==> config.mk <==
export PLATFORM = asap7
export DESIGN_NAME = transformation_controller_flat
export DESIGN_NICKNAME = d
export VERILOG_FILES = /design/src/rtl/transformation_controller_if.sv /design/src/rtl/transformation_controller.sv /design/src/flat_wrapper.sv
export SDC_FILE = /design/constraint.sdc
export NUM_CORES = 1
export LEC_CHECK = 0
export BUFFER_PORTS_ARGS = -buffer_cell BUFx2_ASAP7_75t_R
export CAP_MARGIN = 20
export CORE_UTILIZATION = 54
export CORNER = TC
export CTS_CLUSTER_DIAMETER = 25
export DETAILED_ROUTE_END_ITERATION = 10
export PLACE_DENSITY_LB_ADDON = 0.1
export SLEW_MARGIN = 30
export SYNTH_ARGS = -nofsm -noshare
export SYNTH_HDL_FRONTEND = slang
export SYNTH_SLANG_ARGS = --single-unit
export TNS_END_PERCENT = 20
==> constraint.sdc <==
# times in ps, capacitances in fF
create_clock -name clk -period 310 [get_ports clk]
set_clock_uncertainty 15 [all_clocks]
set_input_delay 15.5 -clock clk [delete_from_list [all_inputs] [get_ports clk]]
set_output_delay 15.5 -clock clk [all_outputs]
set_load 0.5 [all_outputs]
==> src/rtl/transformation_controller_if.sv <==
// Control bus between the GCN transformation sequencer and its datapath
// (address generator, feature/weight memories, MAC array, scratch pad).
interface transformation_controller_if #(
    parameter int ROW_WIDTH = 3,
    parameter int COL_WIDTH = 2
);
    logic                 start;
    logic                 mac_done;
    logic                 enable_weight_count;
    logic                 enable_feature_count;
    logic                 enable_scratch_pad;
    logic                 read_weight_en;
    logic                 read_feature_en;
    logic                 weight_load;
    logic                 feature_load;
    logic                 mac_start;
    logic                 scratch_wr_en;
    logic [ROW_WIDTH-1:0] scratch_row;
    logic [COL_WIDTH-1:0] scratch_col;
    logic                 busy;
    logic                 done;

    modport master (
        input  start, mac_done,
        output enable_weight_count, enable_feature_count, enable_scratch_pad,
               read_weight_en, read_feature_en, weight_load, feature_load,
               mac_start, scratch_wr_en, scratch_row, scratch_col, busy, done
    );

    modport slave (
        output start, mac_done,
        input  enable_weight_count, enable_feature_count, enable_scratch_pad,
               read_weight_en, read_feature_en, weight_load, feature_load,
               mac_start, scratch_wr_en, scratch_row, scratch_col, busy, done
    );
endinterface

==> src/rtl/transformation_controller.sv <==
// Sequencer for the GCN transformation stage: walks every (row, col) product of
// feature x weight, handshaking memory reads, the MAC array and scratch-pad writes.
module transformation_controller #(
    parameter int FEATURE_ROWS = 6,
    parameter int WEIGHT_COLS  = 3,
    parameter int MEM_LATENCY  = 1,
    parameter int ROW_WIDTH    = $clog2(FEATURE_ROWS),
    parameter int COL_WIDTH    = $clog2(WEIGHT_COLS),
    parameter int LAT_WIDTH    = $clog2(MEM_LATENCY + 1)
) (
    input logic                          clk,
    input logic                          reset,
    transformation_controller_if.master  bus
);
    localparam logic [ROW_WIDTH-1:0] ROW_LAST = ROW_WIDTH'(FEATURE_ROWS - 1);
    localparam logic [COL_WIDTH-1:0] COL_LAST = COL_WIDTH'(WEIGHT_COLS - 1);
    localparam logic [LAT_WIDTH-1:0] LAT_LAST = LAT_WIDTH'(MEM_LATENCY - 1);

    typedef enum logic [3:0] {
        IDLE, WEIGHT_RD, W_WAIT, FEAT_RD, F_WAIT,
        MAC_GO, MAC_WAIT, WRITE, COL_ADV, DONE
    } state_t;

    typedef struct packed {
        logic enable_weight_count;
        logic enable_feature_count;
        logic enable_scratch_pad;
        logic read_weight_en;
        logic read_feature_en;
        logic weight_load;
        logic feature_load;
        logic mac_start;
        logic scratch_wr_en;
        logic busy;
        logic done;
    } strobes_t;

    state_t               state_q, state_d;
    logic [ROW_WIDTH-1:0] row_q, row_d;
    logic [COL_WIDTH-1:0] col_q, col_d;
    logic [LAT_WIDTH-1:0] lat_q, lat_d;
    strobes_t             out_q;

    function automatic strobes_t decode(input state_t s, input logic lat_last);
        strobes_t o;
        o                      = '0;
        o.busy                 = (s != IDLE);
        o.read_weight_en       = (s == WEIGHT_RD);
        o.weight_load          = (s == W_WAIT) && lat_last;
        o.read_feature_en      = (s == FEAT_RD);
        o.enable_scratch_pad   = (s == FEAT_RD);
        o.feature_load         = (s == F_WAIT) && lat_last;
        o.mac_start            = (s == MAC_GO);
        o.scratch_wr_en        = (s == WRITE);
        o.enable_feature_count = (s == WRITE);
        o.enable_weight_count  = (s == COL_ADV);
        o.done                 = (s == DONE);
        return o;
    endfunction

    always_comb begin
        // NOTE: every always_comb target gets a default first, so no path can infer a latch.
        state_d = state_q;
        row_d   = row_q;
        col_d   = col_q;
        lat_d   = lat_q;
        case (state_q)
            IDLE: if (bus.start) begin
                state_d = WEIGHT_RD;
                row_d   = '0;
                col_d   = '0;
            end
            WEIGHT_RD: begin
                state_d = W_WAIT;
                lat_d   = '0;
            end
            W_WAIT: begin
                if (lat_q == LAT_LAST) state_d = FEAT_RD;
                else                   lat_d   = lat_q + LAT_WIDTH'(1);
            end
            FEAT_RD: begin
                state_d = F_WAIT;
                lat_d   = '0;
            end
            F_WAIT: begin
                if (lat_q == LAT_LAST) state_d = MAC_GO;
                else                   lat_d   = lat_q + LAT_WIDTH'(1);
            end
            MAC_GO:   state_d = MAC_WAIT;
            MAC_WAIT: if (bus.mac_done) state_d = WRITE;
            WRITE: begin
                if (row_q == ROW_LAST) begin
                    row_d   = '0;
                    state_d = COL_ADV;
                end else begin
                    row_d   = row_q + ROW_WIDTH'(1);
                    state_d = FEAT_RD;
                end
            end
            COL_ADV: begin
                if (col_q == COL_LAST) begin
                    col_d   = '0;
                    state_d = DONE;
                end else begin
                    col_d   = col_q + COL_WIDTH'(1);
                    state_d = WEIGHT_RD;
                end
            end
            DONE:    state_d = IDLE;
            default: state_d = IDLE;
        endcase
    end

    // Strobes are decoded from the next state so they leave a flop alongside it.
    always_ff @(posedge clk) begin
        // NOTE: sequential state uses non-blocking assignments so all flops update together.
        if (reset) begin
            state_q <= IDLE;
            row_q   <= '0;
            col_q   <= '0;
            lat_q   <= '0;
            out_q   <= '0;
        end else begin
            state_q <= state_d;
            row_q   <= row_d;
            col_q   <= col_d;
            lat_q   <= lat_d;
            out_q   <= decode(state_d, lat_d == LAT_LAST);
        end
    end

    assign bus.enable_weight_count  = out_q.enable_weight_count;
    assign bus.enable_feature_count = out_q.enable_feature_count;
    assign bus.enable_scratch_pad   = out_q.enable_scratch_pad;
    assign bus.read_weight_en       = out_q.read_weight_en;
    assign bus.read_feature_en      = out_q.read_feature_en;
    assign bus.weight_load          = out_q.weight_load;
    assign bus.feature_load         = out_q.feature_load;
    assign bus.mac_start            = out_q.mac_start;
    assign bus.scratch_wr_en        = out_q.scratch_wr_en;
    assign bus.busy                 = out_q.busy;
    assign bus.done                 = out_q.done;
    assign bus.scratch_row          = row_q;
    assign bus.scratch_col          = col_q;
endmodule

==> src/flat_wrapper.sv <==
// flat-port wrapper written by rule: the top's interface ports become plain ports
module transformation_controller_flat 
#(
    parameter int FEATURE_ROWS = 6,
    parameter int WEIGHT_COLS  = 3,
    parameter int MEM_LATENCY  = 1,
    parameter int ROW_WIDTH    = $clog2(FEATURE_ROWS),
    parameter int COL_WIDTH    = $clog2(WEIGHT_COLS),
    parameter int LAT_WIDTH    = $clog2(MEM_LATENCY + 1)
)
  (clk, reset, bus_start, bus_mac_done, bus_enable_weight_count, bus_enable_feature_count, bus_enable_scratch_pad, bus_read_weight_en, bus_read_feature_en, bus_weight_load, bus_feature_load, bus_mac_start, bus_scratch_wr_en, bus_scratch_row, bus_scratch_col, bus_busy, bus_done);
  transformation_controller_if #(.ROW_WIDTH(ROW_WIDTH), .COL_WIDTH(COL_WIDTH)) bus_i ();
  input logic clk;
  input logic reset;
  input wire logic [$bits(bus_i.start)-1:0] bus_start;
  input wire logic [$bits(bus_i.mac_done)-1:0] bus_mac_done;
  output wire logic [$bits(bus_i.enable_weight_count)-1:0] bus_enable_weight_count;
  output wire logic [$bits(bus_i.enable_feature_count)-1:0] bus_enable_feature_count;
  output wire logic [$bits(bus_i.enable_scratch_pad)-1:0] bus_enable_scratch_pad;
  output wire logic [$bits(bus_i.read_weight_en)-1:0] bus_read_weight_en;
  output wire logic [$bits(bus_i.read_feature_en)-1:0] bus_read_feature_en;
  output wire logic [$bits(bus_i.weight_load)-1:0] bus_weight_load;
  output wire logic [$bits(bus_i.feature_load)-1:0] bus_feature_load;
  output wire logic [$bits(bus_i.mac_start)-1:0] bus_mac_start;
  output wire logic [$bits(bus_i.scratch_wr_en)-1:0] bus_scratch_wr_en;
  output wire logic [$bits(bus_i.scratch_row)-1:0] bus_scratch_row;
  output wire logic [$bits(bus_i.scratch_col)-1:0] bus_scratch_col;
  output wire logic [$bits(bus_i.busy)-1:0] bus_busy;
  output wire logic [$bits(bus_i.done)-1:0] bus_done;
  assign bus_i.start = bus_start;
  assign bus_i.mac_done = bus_mac_done;
  assign bus_enable_weight_count = bus_i.enable_weight_count;
  assign bus_enable_feature_count = bus_i.enable_feature_count;
  assign bus_enable_scratch_pad = bus_i.enable_scratch_pad;
  assign bus_read_weight_en = bus_i.read_weight_en;
  assign bus_read_feature_en = bus_i.read_feature_en;
  assign bus_weight_load = bus_i.weight_load;
  assign bus_feature_load = bus_i.feature_load;
  assign bus_mac_start = bus_i.mac_start;
  assign bus_scratch_wr_en = bus_i.scratch_wr_en;
  assign bus_scratch_row = bus_i.scratch_row;
  assign bus_scratch_col = bus_i.scratch_col;
  assign bus_busy = bus_i.busy;
  assign bus_done = bus_i.done;
  transformation_controller #(.FEATURE_ROWS(FEATURE_ROWS), .WEIGHT_COLS(WEIGHT_COLS), .MEM_LATENCY(MEM_LATENCY), .ROW_WIDTH(ROW_WIDTH), .COL_WIDTH(COL_WIDTH), .LAT_WIDTH(LAT_WIDTH)) u_core (.clk(clk), .reset(reset), .bus(bus_i));
endmodule
==> results.py <==
metrics = {
    "floorplanning": {
        "core_region_area_um2": 23.88,
        "die_area_um2": 48.43,
        "ios": 20,
        "num_rows": 18,
        "fp.dieH_um": 6.959,
        "start_util": 0.5562,
        "die_width_um": 6.959,
    },
    "placement": {
        "hpwl_um": 152.8,
        "gp_congestion": 0.5037,
        "place_area_um2": 15.15,
        "port_buffers": 19,
        "dp_slack_ps": 50.66,
    },
    "detailed_routing": {
        "vias": 886,
        "drc_errors": 0,
        "drt_iter0_drc": 19,
        "wl_m4_um": 19,
        "drt_first_pass_iters": 2,
        "vias_per_cell": 5.538,
        "finalWirelength_um": 201,
        "route.m3.wl_um": 92,
        "avgRoutedWirePerCell_um": 1.256,
        "antenna_left": 0,
        "m2_length_um": 80,
    },
    "pwr": {
        "p_leak_uw": 0.01457,
        "ir_worst_vdd_v": 0.004836,
        "power.density_mw_per_mm2": 12680,
    },
    "critical_path": {
        "endpoint": "u_core.bus.busy$_SDFF_PP0_",
        "cp_num_cells": 6,
        "r2r_end": "u_core.bus.busy$_SDFF_PP0_",
        "crit_type": "reg2reg",
        "cp.buffers_inverters": 1,
        "crit-reg2reg-launch": "u_core.state_q[1]$_SDFF_PP0_",
        "startpoint": "u_core.state_q[1]$_SDFF_PP0_",
        "slowest_stage": "DFFHQNx1",
        "cp_data_arrival_time_ps": 289,
        "worst_setup_path_end_kind": "register",
        "required_ps": 331,
        "slowest_delay_ps": 87,
        "r2r_cells": 6,
        "r2r_slack_ps": 42,
        "worstPathCellList": "AND3x2 -> AND4x1 -> OR3x1 -> AOI211x1 -> AOI21x1 -> BUFx2",
        "critPathLaunchType": "register",
        "critPathMaxFanout": 8,
        "cp_top_family": "simple AND/OR/NAND/NOR gates",
    },
    "yosys": {
        "syn_inst": 100,
        "synth_nets": 104,
        "syn_area_um2": 13.28,
        "avgSynthCellArea_um2": 0.1328,
        "synth.distinct_cells": 31,
        "synth_seq_cells": 19,
        "synth_warnings": 1,
        "ys_seq_area_frac": 0.4171,
    },
    "sta": {
        "setup_violations": 0,
        "finalCritPeriodShare": 0.8654,
        "grt_setup_unrepaired": "no",
        "fin_crit_ps": 268.3,
        "tns_ps": 0,
        "hold_viol": 0,
        "fmax_mhz": 3728,
        "slew_headroom": 0.7460,
        "hold_ws_ps": 2.107,
        "layout_setup_ws_ps": 41.74,
        "drv_slew": 0,
        "tightest_slew_ps": 81.29,
    },
    "finish": {
        "nets": 129,
        "post-route-util": 0.6648,
        "synthToLayoutAreaGrowth_pct": 19.54,
        "insertedDiodeCount": 0,
        "fin_area_um2": 15.88,
        "layout_common_cells": "BUFx2 (29), DFFHQNx1 (19), INVx1 (18)",
        "drive_gt1_frac": 0.4677,
        "nFillCells": 141,
        "final_common_cell": "BUFx2",
    },
    "clock_tree": {
        "cts_max_path_buffers": 2,
        "cts_tree": "built",
        "clkTransAtPathRegs_ps": 33,
        "htree_levels": 1,
        "cts-root-buf": "BUFx2",
        "numCtsBuffers": 3,
        "cts.sinks": 19,
        "worstSkewPairLatency_ps": 46,
    },
    "global_route": {
        "overflow": 0,
        "grt_max_degree": 13,
        "grt_pass1_vias": 814,
        "grt_pass1_wl_um": 329,
        "grtUsageTotal": 0.05157,
    },
    "outcome": {
        "status": "finished, final reports clean",
    },
    "worst_hold_path": {
        "hold_class": "in2reg",
    },
    "flow_run": {
        "max_cap_viol_count": 0,
    },
}
through the flow:
stage,std cells,total power (uW)
after CTS,160,202.2
after floorplan,100,162.0
final,160,201.4
after global placement,150,166.7
after detailed placement,150,167.1
after global routing,160,207.5
area by class of cell:
cell class | instances | area, um2 | area share
clock buffers | 4 | 0.2916 | 0.01837
repair buffers | 26 | 1.910 | 0.1203
inverters | 19 | 0.8456 | 0.05326
well taps | 36 | 1.050 | 0.06612
flip-flops and latches | 19 | 5.540 | 0.3489
multi-input cells | 56 | 6.240 | 0.3930
power by group:
group          leakage (uW)  internal (uW)  switching, uW
logic                0.0101           38.7           32.3
clock network      0.000273           13.2           22.3
registers           0.00419           86.5           8.49
state kept, by name, summed over array words and instances, names as in the netlist:
name                            count
u_core.bus.busy                     1
u_core.bus.done                     1
u_core.bus.enable_scratch_pad       1
u_core.bus.enable_weight_count      1
u_core.bus.feature_load             1
u_core.bus.mac_start                1
u_core.bus.read_weight_en           1
u_core.bus.scratch_col              2
u_core.bus.scratch_row              3
u_core.bus.scratch_wr_en            1
u_core.bus.weight_load              1
u_core.lat_q                        1
u_core.state_q                      4
cells by family after synthesis:
family          count (synthesis)  synth area share
simple gates                   35            0.2777
buf+inv                        25            0.1131
xor+xnor                        3           0.03622
flops                          19            0.4171
compound gates                 18            0.1559
worst min-delay path: cells and delay by family:
family / cells / cell delay (ps)
buf+inv: 3 / 51
simple gates: 1 / 16
cells in the mapped netlist, drive strengths merged:
cell type  number  area share
DFFHQN         19        0.42
OR2             1       0.013
BUF             6       0.049
XNOR2           1       0.012
INV            19       0.064
NAND2           2       0.013
AND5            1       0.022
AO21            2       0.014
AOI211          1       0.013
AOI21           1      0.0088
OA21            6       0.046
OAI21           1      0.0088
AOI22           1       0.011
AND4            5       0.040
AND3            9       0.063
OR3             4       0.027
NOR3            1       0.012
NOR2            7       0.050
XOR2            2       0.024
AO32            1      0.0088
OA211           4       0.035
AO22            1      0.0099
AND2            5       0.037
how the worst min path moves through the flow:
stage | startpoint | end | slack [ps] | cells past startpoint
after floorplan | reset | u_core.bus.busy$_SDFF_PP0_ | -5 | 1
after global placement | reset | u_core.bus.busy$_SDFF_PP0_ | 21 | 2
after detailed placement | reset | u_core.bus.busy$_SDFF_PP0_ | 22 | 2
after CTS | bus_mac_done | u_core.bus.scratch_wr_en$_SDFF_PP0_ | 2 | 4
after global routing | bus_mac_done | u_core.bus.scratch_wr_en$_SDFF_PP0_ | 3 | 4
final | bus_mac_done | u_core.bus.scratch_wr_en$_SDFF_PP0_ | 2 | 4
what timing repair did:
item / in CTS / in global routing
hold buffers: 6 / 0
endpoints found under the hold margin: 7 / 0
gates resized for setup: 0 / 0
endpoints found under the setup margin: 0 / 0
setup buffers: 0 / 0
metal layers:
| metal | vias up | share of wire | GRT usage |
|---|---|---|---|
| M7 | - | 0 | 0 |
| M6 | 0 | 0 | 0 |
| M5 | 0 | 0.040 | 0.02435 |
| M4 | 11 | 0.095 | 0.02466 |
| M3 | 50 | 0.46 | 0.09702 |
| M2 | 449 | 0.40 | 0.1083 |
| M1 | 376 | - | - |
Note: power is estimated with default switching activity, not from simulation.
